[config.mk]
export PLATFORM = ihp-sg13g2
export DESIGN_NAME = packet_sink_mc
export DESIGN_NICKNAME = d
export VERILOG_FILES = /design/src/rtl/noc_pkg.sv /design/src/rtl/sink_channel.sv /design/src/rtl/packet_sink_mc.sv
export SDC_FILE = /design/constraint.sdc
export NUM_CORES = 1
export LEC_CHECK = 0
export ABC_AREA = 1
export BUFFER_PORTS_ARGS = -buffer_cell sg13g2_buf_2
export CAP_MARGIN = 0
export CORE_MARGIN = 24
export CORE_UTILIZATION = 45
export DETAILED_ROUTE_END_ITERATION = 10
export GPL_TIMING_DRIVEN = 0
export PLACE_DENSITY_LB_ADDON = 0.08
export SYNTH_ARGS = -nofsm -noshare
export SYNTH_HDL_FRONTEND = slang
export SYNTH_SLANG_ARGS = --single-unit
[constraint.sdc]
create_clock -name clk -period 2.4 [get_ports clk]
set_input_delay 0.24 -clock clk [delete_from_list [all_inputs] [get_ports clk]]
set_output_delay 0.24 -clock clk [all_outputs]
set_load 0.01 [all_outputs]
[src/rtl/noc_pkg.sv]
// Shared NoC definitions: flit-type encoding, type-field width and sink channel FSM states.
package noc_pkg;

  typedef logic [1:0] flit_type_t;

  // The type field occupies the top FLIT_TYPE_W bits of every flit.
  localparam int unsigned FLIT_TYPE_W = 2;

  localparam flit_type_t FLIT_HEAD   = 2'b10;
  localparam flit_type_t FLIT_BODY   = 2'b00;
  localparam flit_type_t FLIT_TAIL   = 2'b01;
  localparam flit_type_t FLIT_SINGLE = 2'b11;

  typedef enum logic {
    StIdle,
    StInPkt
  } ch_state_e;

  typedef enum logic [1:0] {
    ErrNone,
    ErrOrphan,
    ErrRestart,
    ErrOverflow
  } err_kind_e;

endpackage

[src/rtl/sink_channel.sv]
// One sink channel: four-phase receiver plus packet framing FSM.
// Framing checks are enabled by defining PACKET_SINK_CHECK_EN.
module sink_channel
  import noc_pkg::*;
#(
  parameter int unsigned ID        = 0,
  parameter int unsigned CH        = 0,
  parameter int unsigned BUFF_BITS = 3
) (
  input  logic               clk,
  input  logic               reset,
  input  logic               req,
  input  flit_type_t         ftype,
  output logic               ack,
  output logic               done,
  output logic [BUFF_BITS:0] len,
  output logic               accept,
  output logic               fin,
  output logic               err
);

`ifdef PACKET_SINK_CHECK_EN
  localparam bit CheckEn = 1'b1;
`else
  localparam bit CheckEn = 1'b0;
`endif

  localparam logic [BUFF_BITS:0] OneLen = {{BUFF_BITS{1'b0}}, 1'b1};
  localparam logic [BUFF_BITS:0] MaxLen = {1'b1, {BUFF_BITS{1'b0}}};

  ch_state_e          state_q, state_d;
  logic [BUFF_BITS:0] len_q, len_d, len_sat, fin_len, len_out_q;
  logic               ack_q, done_q;
  err_kind_e          kind;

  assign accept  = req & ~ack_q;
  assign len_sat = (len_q == MaxLen) ? MaxLen : len_q + OneLen;

  always_comb begin
    state_d = state_q;
    len_d   = len_q;
    fin     = 1'b0;
    fin_len = '0;
    err     = 1'b0;
    kind    = ErrNone;
    if (accept) begin
      // Head/single always restart framing; in a packet that abandons it.
      if (state_q == StIdle || ftype[1]) begin
        if (state_q == StInPkt) begin
          err  = CheckEn;
          kind = ErrRestart;
        end
        unique case (ftype)
          FLIT_HEAD: begin
            state_d = StInPkt;
            len_d   = OneLen;
          end
          FLIT_SINGLE: begin
            state_d = StIdle;
            len_d   = '0;
            fin     = 1'b1;
            fin_len = OneLen;
          end
          default: begin
            err  = CheckEn;
            kind = ErrOrphan;
          end
        endcase
      end else if (CheckEn && len_q == MaxLen) begin
        err     = 1'b1;
        kind    = ErrOverflow;
        state_d = StIdle;
        len_d   = '0;
      end else if (ftype == FLIT_TAIL) begin
        state_d = StIdle;
        len_d   = '0;
        fin     = 1'b1;
        fin_len = len_sat;
      end else begin
        len_d = len_sat;
      end
    end
  end

  always_ff @(posedge clk or negedge reset) begin
    if (!reset) begin
      state_q   <= StIdle;
      len_q     <= '0;
      ack_q     <= 1'b0;
      done_q    <= 1'b0;
      len_out_q <= '0;
    end else begin
      state_q <= state_d;
      len_q   <= len_d;
      // ack follows req one cycle late: rises after accept, falls after req drops.
      ack_q   <= req;
      done_q  <= fin;
      if (fin) len_out_q <= fin_len;
    end
  end

  assign ack  = ack_q;
  assign done = done_q;
  assign len  = len_out_q;

`ifndef SYNTHESIS
  always @(posedge clk) begin
    if (reset && err) begin
      $display("packet_sink_mc id=%0d ch=%0d framing error: %s", ID, CH, kind.name());
    end
  end
`endif

endmodule

[src/rtl/packet_sink_mc.sv]
// Multi-channel packet sink: per-channel receivers plus saturating flit/packet/error counters.
// err_count is live only when PACKET_SINK_CHECK_EN is defined.
module packet_sink_mc
  import noc_pkg::*;
#(
  parameter int unsigned ID        = 0,
  parameter int unsigned NUM_CH    = 4,
  parameter int unsigned SIZE      = 8,
  parameter int unsigned BUFF_BITS = 3,
  parameter int unsigned CNT_BITS  = 16
) (
  input  logic                            clk,
  input  logic                            reset,
  input  logic [NUM_CH-1:0]               ch_req,
  input  logic [NUM_CH*SIZE-1:0]          ch_flit,
  output logic [NUM_CH-1:0]               ch_ack,
  output logic [NUM_CH-1:0]               pkt_done,
  output logic [NUM_CH*(BUFF_BITS+1)-1:0] pkt_len,
  output logic [CNT_BITS-1:0]             flit_count,
  output logic [CNT_BITS-1:0]             pkt_count,
  output logic [CNT_BITS-1:0]             err_count
);

  localparam int unsigned IncW = $clog2(NUM_CH + 1);

  logic [NUM_CH-1:0]   accept, fin, err;
  logic [CNT_BITS-1:0] flit_q, pkt_q, err_q;
  logic                unused_payload;

  // Payload bits are never inspected.
  assign unused_payload = ^ch_flit;

  for (genvar i = 0; i < NUM_CH; i++) begin : g_ch
    sink_channel #(
      .ID       (ID),
      .CH       (i),
      .BUFF_BITS(BUFF_BITS)
    ) u_ch (
      .clk   (clk),
      .reset (reset),
      .req   (ch_req[i]),
      .ftype (ch_flit[i*SIZE+SIZE-FLIT_TYPE_W +: FLIT_TYPE_W]),
      .ack   (ch_ack[i]),
      .done  (pkt_done[i]),
      .len   (pkt_len[i*(BUFF_BITS+1) +: BUFF_BITS+1]),
      .accept(accept[i]),
      .fin   (fin[i]),
      .err   (err[i])
    );
  end

  function automatic logic [IncW-1:0] popcnt(logic [NUM_CH-1:0] v);
    logic [IncW-1:0] r = '0;
    for (int k = 0; k < NUM_CH; k++) r = r + IncW'(v[k]);
    return r;
  endfunction

  function automatic logic [CNT_BITS-1:0] sat_add(logic [CNT_BITS-1:0] c, logic [IncW-1:0] inc);
    logic [CNT_BITS:0] s;
    s = {1'b0, c} + (CNT_BITS+1)'(inc);
    return s[CNT_BITS] ? '1 : s[CNT_BITS-1:0];
  endfunction

  always_ff @(posedge clk or negedge reset) begin
    if (!reset) begin
      flit_q <= '0;
      pkt_q  <= '0;
    end else begin
      flit_q <= sat_add(flit_q, popcnt(accept));
      pkt_q  <= sat_add(pkt_q, popcnt(fin));
    end
  end

`ifdef PACKET_SINK_CHECK_EN
  always_ff @(posedge clk or negedge reset) begin
    if (!reset) err_q <= '0;
    else        err_q <= sat_add(err_q, popcnt(err));
  end
  assign err_count = err_q;
`else
  logic unused_err;
  assign unused_err = ^err;
  assign err_q      = '0;
  assign err_count  = '0;
`endif

  assign flit_count = flit_q;
  assign pkt_count  = pkt_q;

endmodule

# --- Yosys cells after proc, flatten, opt, wreduce, memory -nomap -nowiden ---
# Index checks and enable logic that the tools add are counted.
# Widths: inputs -> output; s select.
word_totals:
  ff_bits: 76
  inputBits: 38
  wordCells: 144
  out_inout_bits: 72
classes:
  n_reduce_logical: 16
  eq_ne: 20
  muxes: 62
  n_bitwise: 12
  add_sub_neg: 12
op_table:
  columns: ["operator", "count"]
  rows:
  - ["$mux 4", 24]
  - ["$add 16x3->17", 2]
  - ["$mux 16", 2]
  - ["$pmux 4 s2", 4]
  - ["$mux 1", 28]
  - ["$add 4x1->4 const B", 4]
  - ["$eq 2x2->1 const B", 8]
  - ["$eq 4x4->1 const B", 4]
  - ["$ne 3x3->1 const B", 4]
  - ["$reduce_and 3->1", 4]
  - ["$eq 2x1->1 const B", 4]
  - ["$not 1->1", 8]
  - ["$pmux 1 s2", 4]
  - ["$reduce_and 2->1", 4]
  - ["$reduce_bool 2->1", 4]
  - ["$add 2x1->3", 2]
  - ["$add 3x1->3", 2]
  - ["$add 1x1->2", 2]
  - ["$and 1x1->1", 4]
  - ["$logic_or 1x1->1", 4]

# --- Longest topological paths before layout ---
# Gate-level depths: netlist (run 1).
depth:
  depth_word: 9
  ltp_mapped: 20
  depth_no_buf: 19

# --- Hierarchy ---
# A second synthesis (run 1) with hierarchy kept.
hier_totals:
  cells_unflattened: 471
  hier_area_um2: 7012.7
modules_own_cells:
  columns: ["module", "n_inst", "cells_per_inst", "area_each_um2"]
  rows:
  - ["sink_channel", 4, 67, 990.7]
  - ["packet_sink_mc", 1, 203, 3050.0]

# --- Least setup slack after synthesis (run 1) ---
# OpenSTA, ideal clock, no wires.
synth_timing:
  kind: "input port to flip-flop"
  from: "input ch_req[2]"
  to: "register pkt_q[7], in the netlist pkt_count[7]"
  path_slack_ns: 0.149
  arrival_time_ns: 2.133
  stages: 15
  path_buffers: 1
  path_cell_list: "nand2_2 > nand2b_1 > nor2_2 > a21oi_1 > xnor2_1 > nor2b_2 > nor2b_2 > nor3_2 > nand4_1 > nor3_2 > nand4_1 > nor3_2 > nand3_1 > buf_4 > nand2_2"
synth_between:
  elab_chain_cells: 6
synth_lines:
  columns: ["element", "line_no", "rtl"]
  rows:
  - ["start, declared", "packet_sink_mc.sv:14", "input logic [NUM_CH-1:0] ch_req,"]
  - ["$and 1x1->1", "sink_channel.sv:36", "assign accept = req & ~ack_q;"]
  - ["$mux 1", "sink_channel.sv:46", "if (accept) begin"]
  - ["net g_ch[2].u_ch.fin", "sink_channel.sv:18", "output logic fin,"]
  - ["$add 2x1->3", "packet_sink_mc.sv:54", "for (int k = 0; k < NUM_CH; k++) r = r + IncW'(v[k]);"]
  - ["$add 3x1->3", "packet_sink_mc.sv:54", null]
  - ["$add 16x3->17", "packet_sink_mc.sv:60", "s = {1'b0, c} + (CNT_BITS+1)'(inc);"]
  - ["$mux 16", "packet_sink_mc.sv:61", "return s[CNT_BITS] ? '1 : s[CNT_BITS-1:0];"]
  - ["end signal, assigned", "packet_sink_mc.sv:70", "pkt_q <= sat_add(pkt_q, popcnt(fin));"]
  - ["end, declared", "packet_sink_mc.sv:27", "logic [CNT_BITS-1:0] flit_q, pkt_q, err_q;"]
# The timed path passes the listed nets, and every way through them passes these cells.
# A chain may end at the register's enable or synchronous reset.

# --- Worst setup path after layout (run 1) ---
layout_timing:
  from: "register g_ch[0].u_ch.ack_q"
  to: "register flit_q[3], in the netlist flit_count[3]"
layout_between:
  elab_chain_cells: 7
layout_lines:
  columns: ["element", "line_no", "rtl"]
  rows:
  - ["start, declared", "sink_channel.sv:33", "logic ack_q, done_q;"]
  - ["start signal, assigned", "sink_channel.sv:96", "ack_q <= req;"]
  - ["$not 1->1", "sink_channel.sv:36", null]
  - ["$and 1x1->1", "sink_channel.sv:36", null]
  - ["$add 1x1->2", "packet_sink_mc.sv:54", null]
  - ["$add 2x1->3", "packet_sink_mc.sv:54", null]
  - ["$add 3x1->3", "packet_sink_mc.sv:54", null]
  - ["$add 16x3->17", "packet_sink_mc.sv:60", null]
  - ["$mux 16", "packet_sink_mc.sv:61", null]
  - ["end signal, assigned", "packet_sink_mc.sv:69", "flit_q <= sat_add(flit_q, popcnt(accept));"]
  - ["end, declared", "packet_sink_mc.sv:27", null]
# Every way passes these cells.

==> results of run 1 <==
power by group through the flow:
stage          sequential [mW]  combinational, mW  clock (mW)
2_1_floorplan             2.09              0.330           0
3_3_place_gp              2.07              0.574           0
3_5_place_dp              2.07              0.582           0
4_1_cts                   2.05              0.592       0.863
5_1_grt                   2.07              0.731       0.921
6_report                  2.06              0.648       0.838
logic make-up (layout without fill, tap and decap cells):
| family | after synthesis | count (layout) | share of synthesized area [%] |
|---|---|---|---|
| buffers and inverters | 90 | 241 | 8.28 |
| multiplexers | 1 | 1 | 0.272 |
| AND/OR/NAND/NOR | 148 | 148 | 19.6 |
| AO/OA/AOI/OAI | 57 | 57 | 8.06 |
| flip-flops | 76 | 76 | 55.9 |
| XOR/XNOR | 36 | 36 | 7.84 |
| other | 1 | 16 | 0.109 |
worst max-delay path: cells and delay by family, from the launching register on:
kind	cells	cell delay, ns
buf+inv	17	1.20
xor+xnor	3	0.35
compound gates	2	0.24
flops	1	0.17
simple gates	4	0.33
stage by stage:
stage	instances	TNS (ns)	hold WS, ns	power (mW)	utilization (%)
3_5_place_dp	508	-10.85	0.290	2.65	52.8
3_3_place_gp	493	-6.45	0.287	2.64	52.0
5_1_grt	575	-0.683	0.107	3.73	58.5
4_1_cts	543	0	0.113	3.51	56.6
6_report	575	-0.00809	0.128	3.54	58.5
2_1_floorplan	424	0	0.272	2.42	-
state kept, by name (all words and copies together) (netlist names):
signal             cells
flit_count            16
g_ch.u_ch.len         16
g_ch.u_ch.len_q       16
pkt_count             16
g_ch.u_ch.ack          4
g_ch.u_ch.done         4
g_ch.u_ch.state_q      4
per-layer routing:
layer | part of all wire [%] | up-vias | global-route usage (%)
Metal5 | 0 | - | 0
Metal4 | 1.4 | 0 | 0.141
Metal3 | 42 | 27 | 9.62
Metal2 | 56 | 1280 | 14.7
Metal1 | - | 1637 | -
worst min path at each step:
stage | endpoint | start
floorplan | g_ch[0].u_ch.ack | ch_req[0]
global placement | g_ch[2].u_ch.len[0] | g_ch[2].u_ch.len[0]
detailed placement | g_ch[3].u_ch.len[2] | g_ch[3].u_ch.len[2]
CTS | g_ch[2].u_ch.len[0] | ch_flit[22]
global route | g_ch[2].u_ch.len[0] | ch_flit[22]
finish | g_ch[2].u_ch.len[0] | ch_flit[22]
repair_timing:
item                                    4_1_cts  5_1_grt
hold buffers                                  4        0
endpoints found under the setup margin       28       28
setup buffers                                10       32
hold endpoints to repair                      4        0
pin swaps                                     8       14
resized for setup                             1        8
area by class of cell:
class	instances	area [sq um]	share of cell area (%)
clock buffer	17	392	4.70
inverter	64	354	4.25
timing repair buffer	130	1120	13.4
multi-input combinational	242	2410	28.9
tie	16	116	1.39
buffer	26	198	2.37
clock inverter	4	21.8	0.261
sequential	76	3720	44.7
cell usage in the layout, fill, tap and decap left out, types with 15 or more instances in the layout:
master and instances:
buf_1 79, dfrbpq_1 76, buf_2 70, inv_1 65, nand2_1 62, o21ai_1 35, xnor2_1 27, nand2_2 17
nand3_1 16, tielo 16, buf_8 16, a21oi_1 15
==> summary.txt, run 1 <==
Drt
  • Post-route ant nets: 0
  • Drt total wl: roughly 12000 um
  • Metal3 WL: roughly 5300 um
  • DRT iter0 DRCs: ~150
  • Initial DRT Pass Iterations: 4
  • Routed Metal4 length: about 170 um
  • Metal2 Wirelength: roughly 7000 um
  • Via Count: slightly below 3000
  • DRC: 0
  • Vias/cell: 5.12
  • Routed length per placed instance: 21.5 um

Setup path
  • Worst path most repeated cell: buf_1
  • Reg2reg start: g_ch[0].u_ch.ack
  • Critical path type: flop to flop
  • Slowest stage delay, CP: 0.18 ns
  • Crit. Startpoint: g_ch[0].u_ch.ack
  • Worst-case reg-to-reg path depth: 26
  • R2r setup slk: -0.008 ns
  • Max stage delay cell, worst path: o21ai_1
  • Largest fanout on the critical path: 4
  • CP startpoint kind: flop
  • CP endpoint kind: flop
  • Critical Path AT: ~2.6 ns
  • R2r endpoint: flit_count[3]
  • Critical path endpoint: flit_count[3]
  • Worst Path Required: about 2.6 ns

Finish
  • Synth-to-Final Area Change: 25.0%
  • Filler instances: just under 800
  • Share of cells above drive strength 1: between 20% and 30%
  • Post-route cell area: roughly 0.0083 sq mm
  • Ant diodes: 0
  • Nets: 611

Synthesis
  • Yosys top cell area share: 55.9%
  • Synth Register Bits: 76
  • Commonest cells post-synth: 76 x dfrbpq_1, 63 x nand2_1, 61 x inv_1
  • Cells after Synth: 409
  • Most numerous cell in the Yosys netlist: dfrbpq_1
  • Yosys cell types: 27
  • Seq/Total Area, Yosys: a little under three fifths
  • Area leader, netlist: dfrbpq_1
  • Ys flop type: dfrbpq_1
  • Top post-synthesis cells by area: dfrbpq_1 56%, nand2_1 6.9%, xnor2_1 5.9%
  • Syn_area_per_cell: around 16 sq um
  • Mapped Area: approximately 0.0067 sq mm
  • Synth warn: 1

Timing
  • Max-slew headroom: about nine tenths
  • Setup ws final: -0.00809 ns
  • Max-fanout violation count: 1
  • Worst-Margin Slew: around 0.25 ns
  • Final min period: between 2 and 2.5 ns
  • # setup viols final: 1
  • Worst Skew: around 0.0033 ns
  • Slew Limit Fails: 0
  • Final hold vios: 0
  • Final period utilization: 100%
  • FMAX: 415 MHz

Floorplan
  • Die Height: ~170 um
  • I/O pins: 110
  • Starting Density: a little under half
  • Core Region: ~0.014 sq mm
  • TAP cells: 0
  • FP Rows: 31
  • Chip width: ~170 um
  • Die footprint: 0.0288 sq mm

Pwr
  • Psw: around 0.75 mW
  • Switch share: between 20% and 30%
  • Comb pwr share: between 10% and 20%
  • Power Density: roughly 430 mW/mm^2
  • Worst VDD drop: between 7 and 8 mV
  • Power Internal: 2.79 mW
  • LEAKAGE: just over 400 nW
  • Clock Power Share: about a quarter
  • Share of total power in sequential cells: about 58%

Worst hold path
  • Worst min path class: primary input to flop
  • Worst Hold Depth: 3

Global routing
  • First-pass GRT wire length: 19300 um
  • Initial antenna violation count: 0
  • Largest net degree at the start of global routing: 17
  • Grt ovf: 0
  • Global router's overall resource usage: 5.98%
  • Vias in the first global route: about 3100

Job
  • Max_cap viols: 0

Placement
  • Final Wtd Congestion: about 0.52
  • Hpwl dp: approximately 9300 um
  • Pre-CTS setup slack: -0.578 ns
  • Instance area at placement: around 0.0075 sq mm
  • Port bufs: 69

CTS
  • Clock buffer depth: 2
  • Root Driver: buf_4
  • Num CTS Buffers: 17
  • CTS tree: built
  • Clock sinks: 76
  • Clock latency on the worst-skew pair: between 0.3 and 0.4 ns
  • # H-tree levels: 4
  • Clock slew at reported path FFs: about 0.030 ns

Outcome
  • Failing checks: max-fanout violations, negative setup slack
  • Run status: complete, but fails checks
Power figures use the tool's default switching activity.
==> run 2: changes to the inputs <==
Settings changed: CORE_MARGIN 24 to 30, SETUP_SLACK_MARGIN set to 0.02.
==> run 2 against run 1 <==
The run ends with max-fanout violations unresolved. Non-clock buffer count up 7. Combinational power down 5.2%. Die area up 15%. Maximum frequency up 9.9%. Cell area up 0.70%. Clock skew up 0.0014 ns. Power down 1.2%. Hold slack worse by 0.0041 ns. Clock power down 0.6%. First-iteration DRC count down 17%. Critical path type unchanged. Largest cell class unchanged. Highest routed layer unchanged.
==> summary.txt, run 2 (synthesis results as in run 1) <==
CTS
  • CTS tree: built
  • Clock buffer depth: 2
  • Clock slew at reported path FFs: approximately 0.03 ns
  • Clock sinks: between 70 and 80
  • Clock latency on the worst-skew pair: approximately 0.33 ns
  • Root Driver: buf_4
  • Num CTS Buffers: 17
  • # H-tree levels: 4

Placement
  • Hpwl dp: approximately 9800 um
  • Final Wtd Congestion: about 0.52
  • Pre-CTS setup slack: -0.614 ns
  • Instance area at placement: ~0.0075 sq mm
  • Port bufs: 69

Floorplan
  • Die Height: about 180 um
  • Starting Density: a little under half
  • Chip width: ~180 um
  • FP Rows: 32
  • Die footprint: 0.0330 sq mm
  • TAP cells: 0
  • Core Region: 0.0147 sq mm
  • I/O pins: 110

Finish
  • Commonest non-fill, non-tap cell in the layout: buf_1
  • Ant diodes: 0
  • Synth-to-Final Area Change: 25.9%
  • Fin util: ~57%
  • Nets: a little over 600
  • Share of cells above drive strength 1: between 20% and 30%
  • Most frequent cells in the layout: 85 x buf_1, 76 x dfrbpq_1, 71 x buf_2, 65 x inv_1, 62 x nand2_1
  • Post-route cell area: 0.00839 sq mm

Setup path
  • Critical Path AT: roughly 2.4 ns
  • CP startpoint kind: flop
  • Cell Chain, Critical Path: inv_1 -> nand2_2 -> xor2_1 -> xnor2_1 -> nand2_1 -> a21oi_2 -> nor2_1 -> a21oi_1 -> nor2_2 -> nand2_2 -> nor2b_2 -> nand3_1 -> nor2b_2 -> nand2_2 -> nor2b_2 -> nand3_1 -> nor3_2 -> nand3_1 -> buf_2 -> buf_4 -> nand2_1
  • CP endpoint kind: flop
  • Largest fanout on the critical path: 8
  • Slowest stage delay, CP: about 0.17 ns
  • Max stage delay cell, worst path: dfrbpq_1
  • Critical path type: flop to flop
  • Worst Path Required: roughly 2.6 ns

Global routing
  • First-pass GRT wire length: between 15000 and 20000 um
  • Initial antenna violation count: 0
  • Grt ovf: 0
  • Vias in the first global route: 3118
  • Global router's overall resource usage: under 10%
  • Largest net degree at the start of global routing: 17

Timing
  • RSZ-0062 raised after global routing: yes
  • FMAX: around 460 MHz
  • Final hold vios: 0
  • Setup ws final: 0.210 ns
  • Max-slew headroom: 88.0%
  • # setup viols final: 0
  • Worst-Margin Slew: approximately 0.30 ns
  • Max-fanout violation count: 1
  • Total negative setup slack: 0 ns
  • Final min period: about 2.2 ns
  • Slew Limit Fails: 0
  • Final period utilization: roughly nine tenths
  • Worst Skew: roughly 0.0047 ns

Drt
  • Post-route ant nets: 0
  • DRC: 0
  • Vias/cell: between 4 and 5
  • Via Count: ~2900
  • Initial DRT Pass Iterations: 4
  • DRT iter0 DRCs: 123
  • Routed length per placed instance: roughly 22 um
  • Drt total wl: 12700 um

Outcome
  • Run status: complete, but fails checks
  • Failing checks: max-fanout violations

Pwr
  • Power Density: 417 mW/mm^2
  • LEAKAGE: roughly 440 nW
  • Worst VDD drop: around 4.4 mV

Worst hold path
  • Worst min path class: primary input to flop

Job
  • Max_cap viols: 0
-- run 2: cell count changes in the layout (fill, tap and decap cells not counted) --
cell / before / now
buf_1: 79 / 85
a21oi_1: 15 / 14
a21oi_2: 4 / 5
buf_2: 70 / 71
-- run 2: layout make-up --
type | instances | area, sq um
repair buffers | 137 | 1170
clock inverters | 4 | 21.8
fillers | 828 | 6300
clock buffers | 17 | 392
multi-input cells | 242 | 2410
plain buffers | 26 | 198
flip-flops and latches | 76 | 3720
inverters | 64 | 354
tie cells | 16 | 116
-- run 2: timing repair --
action	in CTS	in global routing
resized for setup	1	9
endpoints found under the hold margin	4	0
setup buffers	23	28
cloned	0	0
setup endpoints to repair	28	31
pin swaps	10	17
hold buffers	4	0
-- run 2: per-layer routing --
metal | global-route usage [%] | vias up | wire length, um
Metal1 | - | 1646 | -
Metal2 | 13.0 | 1225 | 7060
Metal3 | 8.74 | 12 | 5600
Metal4 | 0 | 0 | 60
Metal5 | 0 | - | 0
-- run 2: worst max-delay path, delay by kind of cell (launching register included) --
kind / cells / cell delay (ns)
buffers and inverters: 3 / 0.24
and+or+nand+nor: 14 / 1.23
DFF: 1 / 0.17
xor gates and xnor gates: 2 / 0.28
AOI/OAI and AO/OA: 2 / 0.14
-- run 2: metrics by stage --
stage / cells / hold WS (ns) / power [mW]
CTS: 556 / 0.122 / 3.51
finish: 582 / 0.124 / 3.50
floorplan: 424 / 0.272 / 2.42
detailed placement: 508 / 0.288 / 2.66
global placement: 493 / 0.288 / 2.65
global route: 582 / 0.103 / 3.67
-- run 2: worst paths after layout --
path	startpoint	endpoint	cells past startpoint	slack, ns
worst max register to register	g_ch[0].u_ch.ack	flit_count[7]	21	0.21
min in group asynchronous	reset	pkt_count[0]	3	0.38
max in group asynchronous	reset	g_ch[2].u_ch.len_q[3]	4	1.60
worst max-delay path	g_ch[0].u_ch.ack	flit_count[7]	21	0.21
worst min-delay path	ch_flit[22]	g_ch[2].u_ch.len[0]	3	0.12
worst min register to register	g_ch[1].u_ch.len[2]	g_ch[1].u_ch.len[2]	2	0.30
-- run 2: where the power goes --
group	internal, mW	switching (mW)
Sequential	1.96	0.0885
Clock	0.507	0.326
Combinational	0.296	0.318
